This run uses the ASAP7 PDK with modified .lib files. The gates' delay, capacitance and power values were changed, so the results differ from those of the original ASAP7. The other PDK files (.lef, .gds, wire RC) are unchanged.

--- config.mk ---
export PLATFORM = asap7
export DESIGN_NAME = divisor_seq_8x4
export DESIGN_NICKNAME = d
export VERILOG_FILES = /design/src/rtl/divisor_pkg.sv /design/src/rtl/divisor_seq_8x4_div_step.sv /design/src/rtl/divisor_seq_8x4.sv
export SDC_FILE = /design/constraint.sdc
export NUM_CORES = 1
export LEC_CHECK = 0
export BC_NLDM_LIB_FILES = /design/modified/asap7sc7p5t_AO_RVT_FF_nldm_211120.lib /design/modified/asap7sc7p5t_INVBUF_RVT_FF_nldm_220122.lib /design/modified/asap7sc7p5t_OA_RVT_FF_nldm_211120.lib /design/modified/asap7sc7p5t_SIMPLE_RVT_FF_nldm_211120.lib /design/modified/asap7sc7p5t_SEQ_RVT_FF_nldm_220123.lib
export BUFFER_PORTS_ARGS = -buffer_cell BUFx2_ASAP7_75t_R
export CORE_ASPECT_RATIO = 1.5
export CORE_UTILIZATION = 40
export CORNER = BC
export CTS_BUF_LIST = BUFx4_ASAP7_75t_R
export CTS_CLUSTER_DIAMETER = 15
export DETAILED_ROUTE_END_ITERATION = 8
export PLACE_DENSITY_LB_ADDON = 0.08
export SLEW_MARGIN = 40
export SYNTH_ARGS = -nofsm -noshare
export SYNTH_HDL_FRONTEND = slang
export SYNTH_SLANG_ARGS = --single-unit
--- constraint.sdc ---
# times in ps, capacitances in fF
create_clock -name clk -period 343 [get_ports clk]
set_input_delay 102.9 -clock clk [delete_from_list [all_inputs] [get_ports clk]]
set_output_delay 102.9 -clock clk [all_outputs]
set_load 0.5 [all_outputs]
--- src/rtl/divisor_pkg.sv ---
// Shared types and constants for the sequential restoring divider.
// Holds the FSM state encoding, default widths and the divide-by-zero quotient.
package divisor_pkg;

  localparam int DW_DEF = 8;
  localparam int VW_DEF = 4;

  function automatic int cnt_w(input int n);
    return (n > 1) ? $clog2(n) : 1;
  endfunction

  localparam int CNT_W = cnt_w(DW_DEF);

  localparam logic [DW_DEF-1:0] QUOT_DIV0 = '1;

  typedef enum logic [1:0] {
    IDLE,
    CALC,
    DONE
  } state_t;

endpackage

--- src/rtl/divisor_seq_8x4_div_step.sv ---
// One combinational restoring-division step.
// Shifts in the next dividend bit and keeps the trial difference if it fits.
module div_step
  import divisor_pkg::*;
#(
  parameter int VW = VW_DEF
) (
  input  logic [VW:0]   rem_in,
  input  logic          bit_in,
  input  logic [VW-1:0] divisor,
  output logic [VW:0]   rem_out,
  output logic          q_bit
);

  logic [VW+1:0] shifted;
  logic [VW:0]   trial;

  assign shifted = {rem_in, bit_in};
  assign trial   = shifted[VW:0] - {1'b0, divisor};
  assign q_bit   = (shifted >= {2'b00, divisor});
  assign rem_out = q_bit ? trial : shifted[VW:0];

endmodule

--- src/rtl/divisor_seq_8x4.sv ---
// Iterative restoring divider, DW iterations per result, start/done handshake.
// Optional DIVISOR_SELFCHECK_EN adds chk_err: q*d+r is compared with the dividend.
module divisor_seq_8x4
  import divisor_pkg::*;
#(
  parameter int DW = DW_DEF,
  parameter int VW = VW_DEF
) (
  input  logic          clk,
  input  logic          rst,
  input  logic          start,
  input  logic [DW-1:0] dividend,
  input  logic [VW-1:0] divisor,
  output logic          busy,
  output logic          done,
  output logic [DW-1:0] quotient,
  output logic [VW-1:0] remainder,
  output logic          div_by_zero
`ifdef DIVISOR_SELFCHECK_EN
  ,
  output logic          chk_err
`endif
);

  localparam int CW = cnt_w(DW);

  state_t        state, state_nx;
  logic          accept;
  logic [CW-1:0] cnt;
  logic [DW-1:0] q;
  logic [VW-1:0] dvs;
  logic [VW:0]   rem, rem_nx;
  logic          q_bit;
  logic          div0;
  logic          zero_dvs;

  assign zero_dvs = (dvs == '0);

  div_step #(.VW(VW)) u_step (
    .rem_in  (rem),
    .bit_in  (q[DW-1]),
    .divisor (dvs),
    .rem_out (rem_nx),
    .q_bit   (q_bit)
  );

  // State register.
  always_ff @(posedge clk or posedge rst) begin
    if (rst) state <= IDLE;
    else     state <= state_nx;
  end

  // Next-state logic and start acceptance.
  always_comb begin
    state_nx = state;
    accept   = 1'b0;
    unique case (state)
      IDLE: begin
        if (start) begin
          accept   = 1'b1;
          state_nx = CALC;
        end
      end
      CALC: begin
        if (zero_dvs || cnt == '0) state_nx = DONE;
      end
      DONE: begin
        if (start) begin
          accept   = 1'b1;
          state_nx = CALC;
        end else begin
          state_nx = IDLE;
        end
      end
      default: state_nx = IDLE;
    endcase
  end

`ifdef DIVISOR_SELFCHECK_EN
  logic [DW-1:0]    dvd_cap;
  logic             chk_q;
  logic [DW+VW-1:0] recon;
  logic             chk_now;

  assign recon = (DW+VW)'(q) * (DW+VW)'(dvs)
               + (DW+VW)'(rem[VW-1:0]);
  assign chk_now = !zero_dvs && (recon != (DW+VW)'(dvd_cap));

  // Captured dividend and held check result.
  always_ff @(posedge clk or posedge rst) begin
    if (rst) begin
      dvd_cap <= '0;
      chk_q   <= 1'b0;
    end else if (accept) begin
      dvd_cap <= dividend;
      chk_q   <= 1'b0;
    end else if (state == DONE) begin
      chk_q   <= chk_now;
    end
  end

  assign chk_err = (state == DONE) ? chk_now : chk_q;
`endif

  // Datapath: operand capture, per-step shift, divide-by-zero result.
  always_ff @(posedge clk or posedge rst) begin
    if (rst) begin
      q    <= '0;
      dvs  <= '0;
      rem  <= '0;
      cnt  <= '0;
      div0 <= 1'b0;
    end else if (accept) begin
      q    <= dividend;
      dvs  <= divisor;
      rem  <= '0;
      cnt  <= CW'(DW - 1);
      div0 <= 1'b0;
    end else if (state == CALC) begin
      if (zero_dvs) begin
        q    <= '1;
        rem  <= '0;
        div0 <= 1'b1;
      end else begin
        q    <= {q[DW-2:0], q_bit};
        rem  <= rem_nx;
        cnt  <= cnt - 1'b1;
      end
    end
  end

  assign busy        = (state == CALC);
  assign done        = (state == DONE);
  assign quotient    = q;
  assign remainder   = rem[VW-1:0];
  assign div_by_zero = div0;

endmodule

--- asap7_excerpts/config.mk ---
# From asap7/config.mk (excerpt)
# The design's config.mk overrides what is set with ?=.
export DONT_USE_CELLS          = *x1p*_ASAP7* *xp*_ASAP7*
export DONT_USE_CELLS          += SDF* ICG*
export PLACE_DENSITY ?= 0.60
export MIN_ROUTING_LAYER       ?= M2
export MIN_CLK_ROUTING_LAYER   ?= M4
export MAX_ROUTING_LAYER       ?= M7
--- asap7_excerpts/tech.lef ---
# From asap7/lef/asap7_tech_1x_201209.lef (excerpt)
LAYER M1
  TYPE ROUTING ;
  DIRECTION VERTICAL ;
  PITCH 0.036 ;
  WIDTH 0.018 ;
END M1
LAYER M2
  TYPE ROUTING ;
  DIRECTION HORIZONTAL ;
  WIDTH 0.018 ;
  PITCH 0.045 0.036 ;
END M2
LAYER M3
  TYPE ROUTING ;
  DIRECTION VERTICAL ;
  PITCH 0.036 ;
  WIDTH 0.018 ;
END M3
LAYER M4
  TYPE ROUTING ;
  DIRECTION HORIZONTAL ;
  PITCH 0.048 ;
  WIDTH 0.024 ;
END M4
LAYER M5
  TYPE ROUTING ;
  DIRECTION VERTICAL ;
  PITCH 0.048 ;
  WIDTH 0.024 ;
END M5
LAYER M6
  TYPE ROUTING ;
  DIRECTION HORIZONTAL ;
  PITCH 0.064 ;
  WIDTH 0.032 ;
END M6
LAYER M7
  TYPE ROUTING ;
  DIRECTION VERTICAL ;
  PITCH 0.064 ;
  WIDTH 0.032 ;
  TYPE ROUTING ;
  DIRECTION VERTICAL ;
END M7
# From asap7/lef/asap7sc7p5t_28_R_1x_220121a.lef (excerpt)
SITE asap7sc7p5t
  CLASS CORE ;
  SIZE 0.054 BY 0.270 ;
END asap7sc7p5t
--- asap7_excerpts/setRC.tcl ---
# From asap7/setRC.tcl (excerpt)
# Resistance in kohm and capacitance in fF, per um of wire. Final timing uses extracted values instead.
set_layer_rc -layer M2 -resistance 4.62311E-02 -capacitance 1.84542E-01
set_layer_rc -layer M3 -resistance 3.63251E-02 -capacitance 1.53955E-01
set_layer_rc -layer M4 -resistance 2.03083E-02 -capacitance 1.89434E-01
set_layer_rc -layer M5 -resistance 1.93005E-02 -capacitance 1.71593E-01
set_layer_rc -layer M6 -resistance 1.18619E-02 -capacitance 1.76146E-01
set_layer_rc -layer M7 -resistance 1.25311E-02 -capacitance 1.47030E-01
set_wire_rc -signal -resistance 3.23151E-02 -capacitance 1.73323E-01
set_wire_rc -clock -resistance 5.13971E-02 -capacitance 1.44549E-01
--- asap7_excerpts/modified/cells.lib ---
/* modified .lib: these are not the original PDK's values */
/* An excerpt, not the whole library; the values are the modified ones that the flow read. Cells:
   for some kinds of gate, the type with the most total area after synthesis of the first run. Some
   cells of the worst setup path after synthesis of the first run are included. Delay tables are
   given for some arcs of that path, cut to the rows and columns near its slews and loads. Of an
   arc's conditions, only those that set its delay on the path are kept. The other tables are
   samples, cut to their first index points. All files have the units and conditions of the first.
   Other cells, attributes and tables are omitted. */
/* /design/modified/asap7sc7p5t_AO_RVT_FF_nldm_211120.lib (modified) */
library (asap7sc7p5t_AO_RVT_FF_nldm_211120) {
  delay_model : table_lookup;
  capacitive_load_unit (1,ff);
  leakage_power_unit : "1pW";
  time_unit : "1ps";
  voltage_unit : "1V";
  input_threshold_pct_fall : 50;
  input_threshold_pct_rise : 50;
  nom_voltage : 0.77;
  output_threshold_pct_fall : 50;
  output_threshold_pct_rise : 50;
  slew_lower_threshold_pct_fall : 10;
  slew_lower_threshold_pct_rise : 10;
  slew_upper_threshold_pct_fall : 90;
  slew_upper_threshold_pct_rise : 90;
  lu_table_template (delay_template_7x7_x1) {
    variable_1 : input_net_transition;
    variable_2 : total_output_net_capacitance;
  }
  cell (AO21x1_ASAP7_75t_R) {
    area : 0.08748;
    leakage_power () {
      value : 54.9501;
    }
    pin (Y) {
      direction : output;
      function : "(A1 * A2) + (B)";
    }
    pin (A1) {
      direction : input;
      capacitance : 0.874211;
    }
    pin (A2) {
      direction : input;
      capacitance : 0.894184;
    }
    pin (B) {
      direction : input;
      capacitance : 0.894593;
    }
  }
  cell (AO221x1_ASAP7_75t_R) {
    area : 0.1458;
    pin (Y) {
      direction : output;
      function : "(A1 * A2) + (B1 * B2) + (C)";
      timing () {
        related_pin : "C";
        timing_sense : positive_unate;
        timing_type : combinational;
        when : "(A1 * !A2 * !B1 * !B2)";
        cell_rise (delay_template_7x7_x1) {
          index_1 ("10, 20");
          index_2 ("0.72, 1.44");
          values ( \
            "15.5651, 17.8686", \
            "18.4311, 20.7303" \
          );
        }
      }
    }
    pin (A1) {
      direction : input;
      capacitance : 0.739401;
    }
    pin (A2) {
      direction : input;
      capacitance : 0.691199;
    }
    pin (B1) {
      direction : input;
      capacitance : 0.804313;
    }
    pin (B2) {
      direction : input;
      capacitance : 0.757996;
    }
    pin (C) {
      direction : input;
      capacitance : 0.753521;
    }
  }
}
/* /design/modified/asap7sc7p5t_INVBUF_RVT_FF_nldm_220122.lib (modified) */
library (asap7sc7p5t_INVBUF_RVT_FF_nldm_211120) {
  lu_table_template (delay_template_7x7_x1) {
    variable_1 : input_net_transition;
    variable_2 : total_output_net_capacitance;
  }
  power_lut_template (power_template_7x7_x1) {
    variable_1 : input_transition_time;
    variable_2 : total_output_net_capacitance;
  }
  cell (BUFx2_ASAP7_75t_R) {
    area : 0.0729;
    leakage_power () {
      value : 51.3174;
    }
    pin (Y) {
      direction : output;
      function : "A";
      timing () {
        related_pin : "A";
        timing_sense : positive_unate;
        timing_type : combinational;
        cell_rise (delay_template_7x7_x1) {
          index_1 ("5, 10");
          index_2 ("1.44, 2.88, 5.76");
          values ( \
            "13.7313, 16.206, 20.5942", \
            "15.3813, 17.8496, 22.2405" \
          );
        }
      }
    }
    pin (A) {
      direction : input;
      capacitance : 0.582812;
    }
  }
  cell (INVx1_ASAP7_75t_R) {
    area : 0.04374;
    leakage_power () {
      value : 21.8529;
    }
    pin (Y) {
      direction : output;
      function : "!A";
      timing () {
        related_pin : "A";
        timing_sense : negative_unate;
        timing_type : combinational;
        cell_fall (delay_template_7x7_x1) {
          index_1 ("10, 20, 40, 80");
          index_2 ("0.72, 1.44, 2.88, 5.76");
          values ( \
            "8.09729, 10.8733, 15.5765, 24.6252", \
            "10.1947, 13.9195, 19.6717, 29.1114", \
            "12.8109, 17.8329, 25.6112, 37.3324", \
            "15.9004, 22.6393, 32.9088, 48.8089" \
          );
        }
      }
      internal_power () {
        related_pin : "A";
        rise_power (power_template_7x7_x1) {
          index_1 ("5, 10, 20");
          index_2 ("0.72, 1.44, 2.88");
          values ( \
            "0.187337, 0.19294, 0.197537", \
            "0.180373, 0.183745, 0.187158", \
            "0.182806, 0.184123, 0.185222" \
          );
        }
      }
    }
    pin (A) {
      direction : input;
      capacitance : 0.998225;
    }
  }
}
/* /design/modified/asap7sc7p5t_OA_RVT_FF_nldm_211120.lib (modified) */
library (asap7sc7p5t_OA_RVT_FF_nldm_211120) {
  lu_table_template (delay_template_7x7_x1) {
    variable_1 : input_net_transition;
    variable_2 : total_output_net_capacitance;
  }
  power_lut_template (power_template_7x7_x1) {
    variable_1 : input_transition_time;
    variable_2 : total_output_net_capacitance;
  }
  cell (OA21x2_ASAP7_75t_R) {
    area : 0.10206;
    leakage_power () {
      value : 55.6447;
    }
    pin (Y) {
      direction : output;
      function : "(A1 * B) + (A2 * B)";
      internal_power () {
        related_pin : "B";
        when : "(!A1 * A2)";
        rise_power (power_template_7x7_x1) {
          index_1 ("5, 10, 20");
          index_2 ("1.44, 2.88, 5.76");
          values ( \
            "0.179091, 0.187379, 0.196615", \
            "0.174225, 0.181962, 0.191689", \
            "0.170302, 0.175839, 0.17925" \
          );
        }
      }
    }
    pin (A1) {
      direction : input;
      capacitance : 0.840966;
    }
    pin (A2) {
      direction : input;
      capacitance : 0.881946;
    }
    pin (B) {
      direction : input;
      capacitance : 0.865397;
    }
  }
  cell (OAI21x1_ASAP7_75t_R) {
    area : 0.11664;
    pin (Y) {
      direction : output;
      function : "(!A1 * !A2) + (!B)";
      timing () {
        related_pin : "A2";
        timing_sense : negative_unate;
        timing_type : combinational;
        cell_rise (delay_template_7x7_x1) {
          index_1 ("10, 20");
          index_2 ("2.88, 5.76, 11.52");
          values ( \
            "19.3115, 29.1504, 48.7449", \
            "22.5238, 32.411, 52.0058" \
          );
        }
      }
    }
    pin (A1) {
      direction : input;
      capacitance : 1.68533;
    }
    pin (A2) {
      direction : input;
      capacitance : 1.46733;
    }
    pin (B) {
      direction : input;
      capacitance : 1.87529;
    }
  }
}
/* /design/modified/asap7sc7p5t_SIMPLE_RVT_FF_nldm_211120.lib (modified) */
library (asap7sc7p5t_SIMPLE_RVT_FF_nldm_250407) {
  lu_table_template (delay_template_7x7) {
    variable_1 : input_net_transition;
    variable_2 : total_output_net_capacitance;
  }
  cell (AND2x2_ASAP7_75t_R) {
    area : 0.08748;
    pin (Y) {
      direction : output;
      function : "(A * B)";
      timing () {
        related_pin : "A";
        timing_sense : positive_unate;
        timing_type : combinational;
        cell_fall (delay_template_7x7) {
          index_1 ("10, 20, 40, 80");
          index_2 ("1.44, 2.88, 5.76");
          values ( \
            "22.9208, 26.0571, 31.3944", \
            "27.5438, 30.6816, 36.0246", \
            "34.8634, 38.1397, 43.599", \
            "45.2306, 48.7802, 54.4527" \
          );
        }
      }
    }
    pin (A) {
      direction : input;
      capacitance : 0.62208;
    }
    pin (B) {
      direction : input;
      capacitance : 0.634712;
    }
  }
  cell (AND3x1_ASAP7_75t_R) {
    area : 0.08748;
    cell_leakage_power : 45.1376;
    leakage_power () {
      value : 45.1376;
    }
    pin (Y) {
      direction : output;
      function : "(A * B * C)";
    }
    pin (A) {
      direction : input;
      capacitance : 0.718654;
    }
    pin (B) {
      direction : input;
      capacitance : 0.673692;
    }
    pin (C) {
      direction : input;
      capacitance : 0.709959;
    }
  }
  cell (FAx1_ASAP7_75t_R) {
    area : 0.20412;
    cell_leakage_power : 53.8091;
    leakage_power () {
      value : 53.8091;
    }
    pin (CON) {
      direction : output;
      function : "(!A * !B) + (!A * !CI) + (!B * !CI)";
      timing () {
        related_pin : "CI";
        timing_sense : negative_unate;
        timing_type : combinational;
        when : "(!A * B)";
        cell_rise (delay_template_7x7) {
          index_1 ("10, 20");
          index_2 ("2.88, 5.76");
          values ( \
            "22.9968, 36.0318", \
            "25.6695, 38.7521" \
          );
        }
      }
    }
    pin (SN) {
      direction : output;
      function : "(A * B * !CI) + (A * !B * CI) + (!A * B * CI) + (!A * !B * !CI)";
    }
    pin (A) {
      direction : input;
      capacitance : 2.96276;
    }
    pin (B) {
      direction : input;
      capacitance : 3.25087;
    }
    pin (CI) {
      direction : input;
      capacitance : 2.39437;
    }
  }
  cell (MAJx2_ASAP7_75t_R) {
    area : 0.13122;
    pin (Y) {
      direction : output;
      function : "(A * B) + (A * C) + (B * C)";
      timing () {
        related_pin : "C";
        timing_sense : positive_unate;
        timing_type : combinational;
        when : "(!A * B)";
        cell_fall (delay_template_7x7) {
          index_1 ("20, 40");
          index_2 ("2.88, 5.76");
          values ( \
            "22.4569, 26.1145", \
            "25.9435, 29.667" \
          );
        }
      }
    }
    pin (A) {
      direction : input;
      capacitance : 0.957129;
    }
    pin (B) {
      direction : input;
      capacitance : 1.81351;
    }
    pin (C) {
      direction : input;
      capacitance : 1.56174;
    }
  }
  cell (NAND2x1_ASAP7_75t_R) {
    area : 0.08748;
    cell_leakage_power : 35.0509;
    leakage_power () {
      value : 35.0509;
    }
    pin (Y) {
      direction : output;
      function : "(!A) + (!B)";
      timing () {
        related_pin : "A";
        timing_sense : negative_unate;
        timing_type : combinational;
        cell_rise (delay_template_7x7) {
          index_1 ("5, 10, 20");
          index_2 ("0.72, 1.44");
          values ( \
            "7.91004, 9.95234", \
            "9.58186, 11.6364", \
            "12.5402, 14.9847" \
          );
        }
      }
    }
    pin (A) {
      direction : input;
      capacitance : 1.51057;
    }
    pin (B) {
      direction : input;
      capacitance : 1.51277;
    }
  }
  cell (NOR3x2_ASAP7_75t_R) {
    area : 0.2916;
    cell_leakage_power : 69.8208;
    leakage_power () {
      value : 69.8208;
    }
    pin (Y) {
      direction : output;
      function : "(!A * !B * !C)";
      timing () {
        related_pin : "A";
        timing_sense : negative_unate;
        timing_type : combinational;
        cell_rise (delay_template_7x7) {
          index_1 ("5, 10");
          index_2 ("1.44, 2.88");
          values ( \
            "6.15787, 8.01987", \
            "7.38946, 9.25998" \
          );
        }
      }
    }
    pin (A) {
      direction : input;
      capacitance : 2.98748;
    }
    pin (B) {
      direction : input;
      capacitance : 2.9205;
    }
    pin (C) {
      direction : input;
      capacitance : 2.71084;
    }
  }
  cell (OR3x1_ASAP7_75t_R) {
    area : 0.08748;
    cell_leakage_power : 32.0349;
    leakage_power () {
      value : 32.0349;
    }
    pin (Y) {
      direction : output;
      function : "(A) + (B) + (C)";
      timing () {
        related_pin : "A";
        timing_sense : positive_unate;
        timing_type : combinational;
        cell_rise (delay_template_7x7) {
          index_1 ("5, 10, 20");
          index_2 ("0.72, 1.44, 2.88");
          values ( \
            "9.88567, 11.9454, 15.8061", \
            "11.2783, 13.3406, 17.2088", \
            "13.1805, 15.2725, 19.1936" \
          );
        }
      }
    }
    pin (A) {
      direction : input;
      capacitance : 0.823656;
    }
    pin (B) {
      direction : input;
      capacitance : 0.772616;
    }
    pin (C) {
      direction : input;
      capacitance : 0.814298;
    }
  }
  cell (TIEHIx1_ASAP7_75t_R) {
    area : 0.04374;
    cell_leakage_power : 0.380532;
    leakage_power () {
      value : 0.380532;
    }
    pin (H) {
      direction : output;
      function : "1";
    }
  }
  cell (XOR2x2_ASAP7_75t_R) {
    area : 0.16038;
    cell_leakage_power : 69.3968;
    leakage_power () {
      value : 69.3968;
    }
    pin (Y) {
      direction : output;
      function : "(A * !B) + (!A * B)";
      timing () {
        related_pin : "A";
        timing_sense : non_unate;
        timing_type : combinational;
        cell_rise (delay_template_7x7) {
          index_1 ("5, 10");
          index_2 ("1.44, 2.88");
          values ( \
            "26.9915, 30.0124", \
            "28.7061, 31.7317" \
          );
        }
      }
    }
    pin (A) {
      direction : input;
      capacitance : 1.06553;
    }
    pin (B) {
      direction : input;
      capacitance : 1.15746;
    }
  }
}
/* /design/modified/asap7sc7p5t_SEQ_RVT_FF_nldm_220123.lib (modified) */
library (asap7sc7p5t_SEQ_RVT_FF_nldm_220123) {
  lu_table_template (delay_template_7x7) {
    variable_1 : input_net_transition;
    variable_2 : total_output_net_capacitance;
  }
  power_lut_template (passive_power_template_7x1) {
    variable_1 : input_transition_time;
  }
  cell (DFFASRHQNx1_ASAP7_75t_R) {
    area : 0.37908;
    leakage_power () {
      value : 72.455;
    }
    pin (QN) {
      direction : output;
      function : "IQN";
      timing () {
        related_pin : "CLK";
        timing_sense : non_unate;
        timing_type : rising_edge;
        cell_rise (delay_template_7x7) {
          index_1 ("5, 10, 20");
          index_2 ("0.72, 1.44, 2.88, 5.76");
          values ( \
            "41.3772, 45.3329, 51.862, 62.7014", \
            "43.0741, 47.0411, 53.5734, 64.4105", \
            "46.1068, 50.0743, 56.606, 67.4465" \
          );
        }
      }
    }
    pin (CLK) {
      direction : input;
      capacitance : 0.493089;
      internal_power () {
        when : "(!D * !RESETN * !SETN * !QN)";
        rise_power (passive_power_template_7x1) {
          index_1 ("5, 10");
          values ( \
            "0.44154, 0.435151" \
          );
        }
      }
    }
    pin (D) {
      direction : input;
      capacitance : 0.61096;
    }
    pin (RESETN) {
      direction : input;
      capacitance : 0.786851;
    }
    pin (SETN) {
      direction : input;
      capacitance : 1.14117;
    }
    ff (IQN,IQNN) {
      clear : "!SETN";
      clocked_on : "CLK";
      next_state : "!D";
      preset : "!RESETN";
    }
  }
}
Results with the modified .lib:
After elaboration in Yosys (flattened, before gate mapping)
Index checks and enable logic that the tools add are counted.
{"block": "totals", "rom_bits": 0, "word_cells": 43, "ff_bits": 23, "mem_count": 0, "out_inout_bits": 15, "ramBits": 0, "latchBits": 0}
{"block": "op_classes", "bitwise_logic": 0, "reduce_logical": 10, "div_mod_pow": 0, "multipliers": 0, "n_eq_ne": 5, "muxes": 19, "order_cmp": 1, "shifts": 0, "n_addsub": 2}
{"cell": "$mux 8", "n": 3}
{"cell": "$mux 5", "n": 4}
{"cell": "$mux 3", "n": 3}
{"cell": "$ge 6x4->1", "n": 1}
{"cell": "$mux 1", "n": 6}
{"cell": "$pmux 2 s3", "n": 1}
{"cell": "$reduce_and 2->1", "n": 3}
{"cell": "$sub 5x4->5", "n": 1}
{"cell": "$logic_not 4->1", "n": 1}
{"cell": "$mux 2", "n": 2}
{"cell": "$ne 2x2->1 const B", "n": 2}
{"cell": "$reduce_bool 2->1", "n": 2}
{"cell": "$logic_not 3->1", "n": 1}
{"cell": "$sub 3x1->3 const B", "n": 1}
{"cell": "$eq 2x1->1 const B", "n": 1}
{"cell": "$eq 2x2->1 const B", "n": 1}
{"cell": "$logic_not 2->1", "n": 1}
{"cell": "$ne 2x1->1 const B", "n": 1}
{"cell": "$reduce_or 2->1", "n": 1}
{"cell": "$logic_or 1x1->1", "n": 1}

Longest topological paths before layout
Gate-level depths: netlist of the first run.
{"block": "logic_depth", "word_depth": 5, "ltp_mapped": 8, "mapped_depth_nobuf": 8}

Modules after synthesis
From an unflattened synthesis of the first run, not the netlist that was laid out.
{"block": "hier_totals", "hier_cells": 152, "hier_area_um2": 20.733}
{"mod": "divisor_seq_8x4", "instances": 1, "cells_each": 114, "seq_area_each_um2": 8.719, "area_each_um2": 16.840}
{"mod": "div_step", "instances": 1, "cells_each": 38, "seq_area_each_um2": 0.000, "area_each_um2": 3.893}

Least setup slack after synthesis of the first run
OpenSTA, ideal clock, no wires.
{"block": "synth_timing", "path_kind": "reg-to-reg", "start": "register dvs[0]", "end": "register rem[1]", "path_buffers": 0, "t_arrival_ps": 258.3, "setup_slack_ps": 67.9, "stages_incl_launch_ff": 9, "setup_ps": 16.8, "cell_sequence": "DFFASRHQNx1 INVx1 AND2x2 FAx1 INVx1 MAJx2 OAI21x1 AND5x1 AO221x1"}
{"block": "synth_between", "elab_chain_cells": 5}
{"element": "start, declared", "line_no": "divisor_seq_8x4.sv:31", "rtl": "logic [VW-1:0] dvs;"}
{"element": "start signal, assigned", "line_no": "divisor_seq_8x4.sv:115", "rtl": "dvs <= divisor;"}
{"element": "$sub 5x4->5 or $ge 6x4->1 (tied branches)", "line_no": "divisor_seq_8x4_div_step.sv:19, divisor_seq_8x4_div_step.sv:20"}
{"element": "$mux 5", "line_no": "divisor_seq_8x4_div_step.sv:21", "rtl": "assign rem_out = q_bit ? trial : shifted[VW:0];"}
{"element": "$mux 5 (*)", "line_no": "divisor_seq_8x4.sv:120", "rtl": "if (zero_dvs) begin"}
{"element": "$mux 5 (*)", "line_no": "divisor_seq_8x4.sv:119", "rtl": "end else if (state == CALC) begin"}
{"element": "$mux 5 (*)", "line_no": "divisor_seq_8x4.sv:113", "rtl": "end else if (accept) begin"}
{"element": "end signal, assigned", "line_no": "divisor_seq_8x4.sv:126", "rtl": "rem <= rem_nx;"}
{"element": "end, declared", "line_no": "divisor_seq_8x4.sv:32", "rtl": "logic [VW:0] rem, rem_nx;"}
Mark *: on every way between the ends. The rest lies on a longest branch, timed or not. The select of a mux whose other input is x is not followed.
A chain may end at the register's enable or synchronous reset.

Worst setup path after layout of the first run
{"block": "layout_timing", "start": "register state[1]", "end": "output busy"}
{"block": "layout_between", "elab_chain_cells": 1}
{"element": "start, declared", "line_no": "divisor_seq_8x4.sv:27", "rtl": "state_t state, state_nx;"}
{"element": "start signal, assigned", "line_no": "divisor_seq_8x4.sv:50", "rtl": "else state <= state_nx;"}
{"element": "$eq 2x1->1", "line_no": "divisor_seq_8x4.sv:132", "rtl": "assign busy = (state == CALC);"}
{"element": "end, declared", "line_no": "divisor_seq_8x4.sv:14", "rtl": "output logic busy,"}
No other way between the ends.

The excerpt's cells in the synthesized netlist of the first run
{"lib_cell": "DFFASRHQNx1", "n": 23, "total_area_um2": 8.719}
{"lib_cell": "OA21x2", "n": 14, "total_area_um2": 1.429}
{"lib_cell": "INVx1", "n": 22, "total_area_um2": 0.962}
{"lib_cell": "AND3x1", "n": 10, "total_area_um2": 0.875}
{"lib_cell": "AO21x1", "n": 10, "total_area_um2": 0.875}
{"lib_cell": "OR3x1", "n": 9, "total_area_um2": 0.787}
{"lib_cell": "NAND2x1", "n": 8, "total_area_um2": 0.700}
{"lib_cell": "BUFx2", "n": 8, "total_area_um2": 0.583}
{"lib_cell": "XOR2x2", "n": 3, "total_area_um2": 0.481}
{"lib_cell": "AND2x2", "n": 5, "total_area_um2": 0.437}
{"lib_cell": "FAx1", "n": 2, "total_area_um2": 0.408}
{"lib_cell": "NOR3x2", "n": 1, "total_area_um2": 0.292}
{"lib_cell": "MAJx2", "n": 2, "total_area_um2": 0.262}
{"lib_cell": "OAI21x1", "n": 2, "total_area_um2": 0.233}
{"lib_cell": "AO221x1", "n": 1, "total_area_um2": 0.146}
{"lib_cell": "TIEHIx1", "n": 1, "total_area_um2": 0.044}
{"lib_cell": "types not in the excerpt (14)", "n": 23, "total_area_um2": 2.406}
{"lib_cell": "all cells", "n": 144, "total_area_um2": 19.639}

Worst setup path after synthesis of the first run, arc by arc
OpenSTA, ideal clock, no wires.
{"block": "synth_launch", "path_kind": "reg-to-reg", "launch_clk_at_ps": 0.0}
{"lib_cell": "DFFASRHQNx1", "pins": "CLK->QN", "edge_in_out": "rise->rise", "in_slew_ps": 0.0, "load_fF": 2.54, "cell_delay_ps": 48.6, "out_arrival_ps": 48.6}
{"lib_cell": "INVx1", "pins": "A->Y", "edge_in_out": "rise->fall", "in_slew_ps": 28.4, "load_fF": 3.14, "cell_delay_ps": 23.1, "out_arrival_ps": 71.7}
{"lib_cell": "AND2x2", "pins": "A->Y", "edge_in_out": "fall->fall", "in_slew_ps": 29.3, "load_fF": 2.39, "cell_delay_ps": 33.1, "out_arrival_ps": 104.8}
{"lib_cell": "FAx1", "pins": "CI->CON", "edge_in_out": "fall->rise", "in_slew_ps": 14.0, "load_fF": 3.39, "cell_delay_ps": 26.4, "out_arrival_ps": 131.2}
{"lib_cell": "INVx1", "pins": "A->Y", "edge_in_out": "rise->fall", "in_slew_ps": 49.2, "load_fF": 1.56, "cell_delay_ps": 19.6, "out_arrival_ps": 150.8}
{"lib_cell": "MAJx2", "pins": "C->Y", "edge_in_out": "fall->fall", "in_slew_ps": 24.8, "load_fF": 3.91, "cell_delay_ps": 24.6, "out_arrival_ps": 175.4}
{"lib_cell": "OAI21x1", "pins": "A2->Y", "edge_in_out": "fall->rise", "in_slew_ps": 13.5, "load_fF": 3.02, "cell_delay_ps": 20.9, "out_arrival_ps": 196.3}
{"lib_cell": "AND5x1", "pins": "E->Y", "edge_in_out": "rise->rise", "in_slew_ps": 32.3, "load_fF": 0.74, "cell_delay_ps": 44.4, "out_arrival_ps": 240.7}
{"lib_cell": "AO221x1", "pins": "C->Y", "edge_in_out": "rise->rise", "in_slew_ps": 18.3, "load_fF": 0.61, "cell_delay_ps": 17.6, "out_arrival_ps": 258.3}
{"block": "synth_path_end", "t_arrival_ps": 258.3, "required_ps": 326.2, "setup_slack_ps": 67.9}

Results with the modified .lib:
==> results of run 1 <==
==> report_power, final <==
group          leakage (uW)  internal, uW  total (uW)  switching (uW)
combinational       0.00504           266         514             248
clock              0.000157          26.1        59.8            33.7
sequential          0.00104           236         288            51.7
==> critical path, cell delays in order (launching register included) <==
cell and delay [ps]:
DFFASRHQNx1 70, NAND2x2 36, INVx3 30, BUFx2 24
==> path summary, 6_finish.rpt <==
kind,to,slack [ps],cells past startpoint
setup / recovery,busy,34,3
hold / removal,cnt[2],60,2
setup reg to reg,rem[1],52,8
hold reg to reg,cnt[2],60,2
max in group asynchronous,quotient[4],219,3
min in group asynchronous,cnt[0],72,2
==> cells in the final DEF (no fill, tap or decap), types with 4 or more instances in the layout <==
cell type | synthesis | layout
AND2x2 | 5 | 5
AND3x1 | 10 | 10
AO21x1 | 10 | 10
AO32x1 | 5 | 5
BUFx2 | 8 | 29
DFFASRHQNx1 | 23 | 23
INVx1 | 22 | 22
NAND2x1 | 8 | 8
OA21x2 | 14 | 14
OR2x2 | 4 | 4
OR3x1 | 9 | 9
TIEHIx1 | 1 | 23
==> layer usage <==
layer,wire [um],track usage (%),vias up
M7,0,0,-
M6,0,0,0
M5,21,2.83,0
M4,24,2.05,22
M3,221,14.5,55
M2,142,11.6,796
M1,-,-,545
==> final cells by class <==
| cell class | count | area, sq um | area share [%] |
|---|---|---|---|
| clock buffer | 3 | 0.306 | 1.24 |
| clock inverter | 1 | 0.0583 | 0.237 |
| inverter | 25 | 1.15 | 4.68 |
| multi-input combinational | 85 | 8.91 | 36.2 |
| sequential | 23 | 8.72 | 35.4 |
| tap | 62 | 1.81 | 7.35 |
| tie | 23 | 1.01 | 4.09 |
| timing repair buffer | 34 | 2.64 | 10.7 |
==> through the flow <==
| stage | total power, uW | std cells | utilization (%) |
|---|---|---|---|
| final | 862 | 256 | 51.8 |
| after global routing | 889 | 256 | 51.8 |
| after CTS | 863 | 256 | 51.8 |
| after detailed placement | 805 | 252 | 51.1 |
| after global placement | 799 | 250 | 50.5 |
| after floorplan | 737 | 166 | - |
==> cells by family after synthesis <==
| family | Yosys count | synth area share (%) |
|---|---|---|
| fa+ha+maj | 4 | 3.41 |
| simple gates | 43 | 20.9 |
| flops | 23 | 44.4 |
| xor+xnor | 4 | 3.27 |
| other cells | 1 | 0.223 |
| compound gates | 34 | 17.8 |
| buf+inv | 35 | 10.0 |
==> registers in the layout, summed over array words and instances (netlist names) <==
| name | flops |
|---|---|
| dvs | 4 |
| quotient | 8 |
| state | 2 |
| cnt | 3 |
| div_by_zero | 1 |
| rem | 5 |
==> results.json, run 1 <==
{
  "grt_max_degree": 17,
  "holdCritStartpoint": "cnt[2]",
  "cellPowerDensity_nw_per_um2": 35000,
  "slew_headroom_pct": 76.4,
  "synth_cells": 144,
  "cap_violations": 0,
  "worst-endpoint-arrival_ps": 206,
  "clkSinkCount": 23,
  "syn_avg_cell_area_sq_um": 0.136,
  "min_period_ps": 309,
  "ir_drop_mv": 12.7,
  "grt_pass1_wl_um": 660,
  "grt_pass1_vias": 1449,
  "first_iter_violations": 25,
  "ctsHoldBuffers": 0,
  "placed_area_sq_um": 24.2,
  "leakagePower_uw": 0.00623,
  "die_h_um": 10.6,
  "drc": 0,
  "root_buffer": "BUFx4",
  "ys_seq_area_share_pct": 44.4,
  "yosys-top-cells-area": "DFFASRHQNx1, OA21x2, INVx1, AND3x1, AO21x1",
  "clkSlewWorstSetupHoldPaths_ps": 21,
  "synthFlopType": "DFFASRHQNx1",
  "cts.repair.resized": 0,
  "hold_ws_ps": 60.5,
  "fp.dieW_um": 7.72,
  "cts_tree": "done",
  "gp_congestion": 0.549,
  "core-area_sq_um": 47.5,
  "cp_max_fo": 10,
  "hpwl_um": 317,
  "start_kind": "register",
  "cts_inserted_buffers": 3,
  "clk_latency_ps": 43,
  "cts.path.max_buffers": 2,
  "rsz0062_at_grt": "no",
  "layout-drive-gt1-share_pct": 37.6,
  "async_reset_ff_share_pct": 100,
  "finClkSkew_ps": 2.23,
  "setup_viol": 0,
  "synth_top_area_share_pct": 44.4,
  "end_kind": "output pin",
  "ioPinCount": 30,
  "io_buffers": 29,
  "dp_slack_ps": 55.0,
  "drtAntennaViolNets": 0,
  "status": "finished, final reports clean",
  "hold_viol_final": 0,
  "yosysWarnings": 1,
  "hp-class": "register to register",
  "nFillCells": 283,
  "synth_most_common_cell": "DFFASRHQNx1",
  "cp.required_ps": 240,
  "die_area_sq_um": 81.7,
  "synth_cell_types": 30,
  "drt_wl_total_um": 409,
  "wire_per_inst_um": 1.60,
  "rows": 31,
  "synthTopCellsByCount": "DFFASRHQNx1, INVx1, OA21x2",
  "design_area_sq_um": 24.6,
  "area_growth_pct": 25.2,
  "vias": 1418,
  "fin_ws_ps": 33.7,
  "start_util_pct": 41.4,
  "postCtsSetupBuffers": 0,
  "grt_usage_pct": 6.43,
  "drt_first_pass_iters": 2,
  "crit_start": "state[1]",
  "finalNetCount": 212,
  "worstSetupPathType": "register to output pin",
  "period_share_pct": 90.2,
  "num_antenna_cells": 0,
  "slew_violations": 0,
  "htree_levels": 1,
  "netlist_area_sq_um": 19.6,
  "gr-total-overflow": 0,
  "viasPerCell": 5.54,
  "r2r_start": "dvs[0]",
  "clock.fmax_mhz": 3230,
  "fin_setup_tns_ps": 0,
  "synth.ff_latch_count": 23,
  "synth_top_area_cell": "DFFASRHQNx1",
  "worstMarginPinSlew_ps": 75.4
}
No activity file was read; power rests on OpenSTA's default activity.
==> run 2: changes to the inputs <==
--- a/config.mk
+++ b/config.mk
@@ -14,6 +14,7 @@
 export CTS_CLUSTER_DIAMETER = 15
 export DETAILED_ROUTE_END_ITERATION = 8
 export PLACE_DENSITY_LB_ADDON = 0.08
+export RECOVER_POWER = 50
 export SLEW_MARGIN = 40
 export SYNTH_ARGS = -nofsm -noshare
 export SYNTH_HDL_FRONTEND = slang
Results with the modified .lib:
==> run 2 against run 1 <==
Fmax rose by 0.31%; final cell count unchanged; sequential power is essentially flat; register-to-register slack about the same; clock skew decreased by 0.10 ps; non-clock buffer count is the same; worst setup slack improved by 0.97 ps; critical path depth did not move; worst hold slack hardly changed; die area did not move; critical path type unchanged; largest cell class unchanged; largest power group unchanged; highest routed layer unchanged.
==> results.json, run 2 (synthesis results as in run 1) <==
{
  "status": "finished, final reports clean",
  "m4WireLength_um": 29,
  "clock.fmax_mhz": 3240,
  "cap_violations": 0,
  "finalNetCount": 212,
  "worstMarginPinSlew_ps": 67.6,
  "hpwl_um": 317,
  "grt_max_degree": 17,
  "cts_tree": "done",
  "multi_input_area_sq_um": 8.78,
  "ff_latch_area_sq_um": 8.72,
  "largest_register_ffs": 8,
  "layout-drive-gt1-share_pct": 37.1,
  "viasPerCell": 5.53,
  "rsz0062_at_grt": "no",
  "fin_setup_tns_ps": 0,
  "cts.repair.resized": 0,
  "cp_cell_sequence": "NAND2x2 -> INVx3 -> BUFx2",
  "drtAntennaViolNets": 0,
  "first_iter_violations": 16,
  "clk_latency_ps": 43,
  "reg2regPathDepth": 8,
  "clkSinkCount": 23,
  "cp.required_ps": 240,
  "cp_max_fo": 10,
  "htree_levels": 1,
  "cts_inserted_buffers": 3,
  "post-route-util_pct": 51.2,
  "root_buffer": "BUFx4",
  "io_buffers": 29,
  "leakagePower_uw": 0.00604,
  "min_period_ps": 308,
  "wire_per_inst_um": 1.59,
  "fp.dieW_um": 7.72,
  "slew_violations": 0,
  "finClkSkew_ps": 2.13,
  "final_cell_mix": "BUFx2, DFFASRHQNx1, TIEHIx1",
  "drt-m2-wl_um": 136,
  "die_area_sq_um": 81.7,
  "final_common_cell": "BUFx2",
  "grt_pass1_vias": 1449,
  "cellPowerDensity_nw_per_um2": 35200,
  "hold_viol_final": 0,
  "cpPeakStageDelay_ps": 70,
  "start_kind": "register",
  "postCtsSetupBuffers": 0,
  "end_kind": "output pin",
  "nFillCells": 284,
  "start_util_pct": 41.4,
  "setup_viol": 0,
  "rows": 31,
  "ioPinCount": 30,
  "die_h_um": 10.6,
  "wl_m3_um": 219,
  "area_growth_pct": 23.8,
  "design_area_sq_um": 24.3,
  "hold_ws_ps": 60.4,
  "hold_depth": 2,
  "worstSetupPathType": "register to output pin",
  "num_antenna_cells": 0,
  "grt_usage_pct": 6.43,
  "clkSlewWorstSetupHoldPaths_ps": 21,
  "gp_congestion": 0.549,
  "drt_wl_total_um": 406,
  "cts.path.max_buffers": 2,
  "period_share_pct": 89.9,
  "grt_pass1_wl_um": 660,
  "placed_area_sq_um": 24.2,
  "vias": 1416,
  "slew_headroom_pct": 78.9,
  "drt_first_pass_iters": 2,
  "worst-endpoint-arrival_ps": 205,
  "gr-total-overflow": 0,
  "core-area_sq_um": 47.5,
  "hp-class": "register to register",
  "drc": 0,
  "slowest_stage": "DFFASRHQNx1",
  "ctsHoldBuffers": 0,
  "ir_drop_mv": 12.6
}
==> run 2: changes by cell type in the layout (fill, tap and decap cells not counted) <==
cell | previous run | this run
BUFx3 | 3 | 1
NOR3x2 | 1 | 0
BUFx4f | 1 | 0
BUFx2 | 29 | 33
BUFx6f | 1 | 0
NOR3x1 | 0 | 1
==> run 2: through the flow <==
| step | worst slack [ps] | total power [uW] | cells |
|---|---|---|---|
| 2_1_floorplan | 67.9 | 737 | 166 |
| 3_3_place_gp | 62.8 | 799 | 250 |
| 3_5_place_dp | 55.0 | 805 | 252 |
| 4_1_cts | 34.8 | 863 | 256 |
| 5_1_grt | 27.1 | 883 | 256 |
| 6_report | 34.7 | 855 | 256 |
==> run 2: critical path: cells and delay by family, from the launching register on <==
| family | cells | cell delay, ps |
|---|---|---|
| flip-flops | 1 | 70 |
| buffers and inverters | 2 | 53 |
| AND/OR/NAND/NOR | 1 | 36 |
==> run 2: final timing paths <==
kind / from / end / slack, ps
worst max-delay path: state[1] / busy / 35
worst min-delay path: cnt[2] / cnt[2] / 60
worst max register to register: dvs[0] / rem[1] / 52
worst min register to register: cnt[2] / cnt[2] / 60
max in group asynchronous: rst / quotient[7] / 220
min in group asynchronous: rst / quotient[2] / 70
==> run 2: routing by layer <==
metal,vias to the layer above,part of all wire [%],global-route usage (%)
M4,21,7.1,2.05
M2,774,33,11.6
M3,75,54,14.5
M6,0,0,0
M7,-,0,0
M5,0,5.2,2.83
M1,546,-,-
==> run 2: cell type report <==
class | count | area share, %
timing repair buffer | 34 | 10.3
clock inverter | 1 | 0.240
inverter | 25 | 4.74
clock buffer | 3 | 1.26
tap | 62 | 7.43
sequential | 23 | 35.9
tie | 23 | 4.14
multi-input combinational | 85 | 36.1
==> run 2: report_power, final <==
| group | total, uW | leakage, uW | internal (uW) | switching (uW) |
|---|---|---|---|---|
| clock | 59.6 | 0.000157 | 26.1 | 33.4 |
| sequential | 287 | 0.00104 | 236 | 51.6 |
| combinational | 508 | 0.00485 | 263 | 245 |
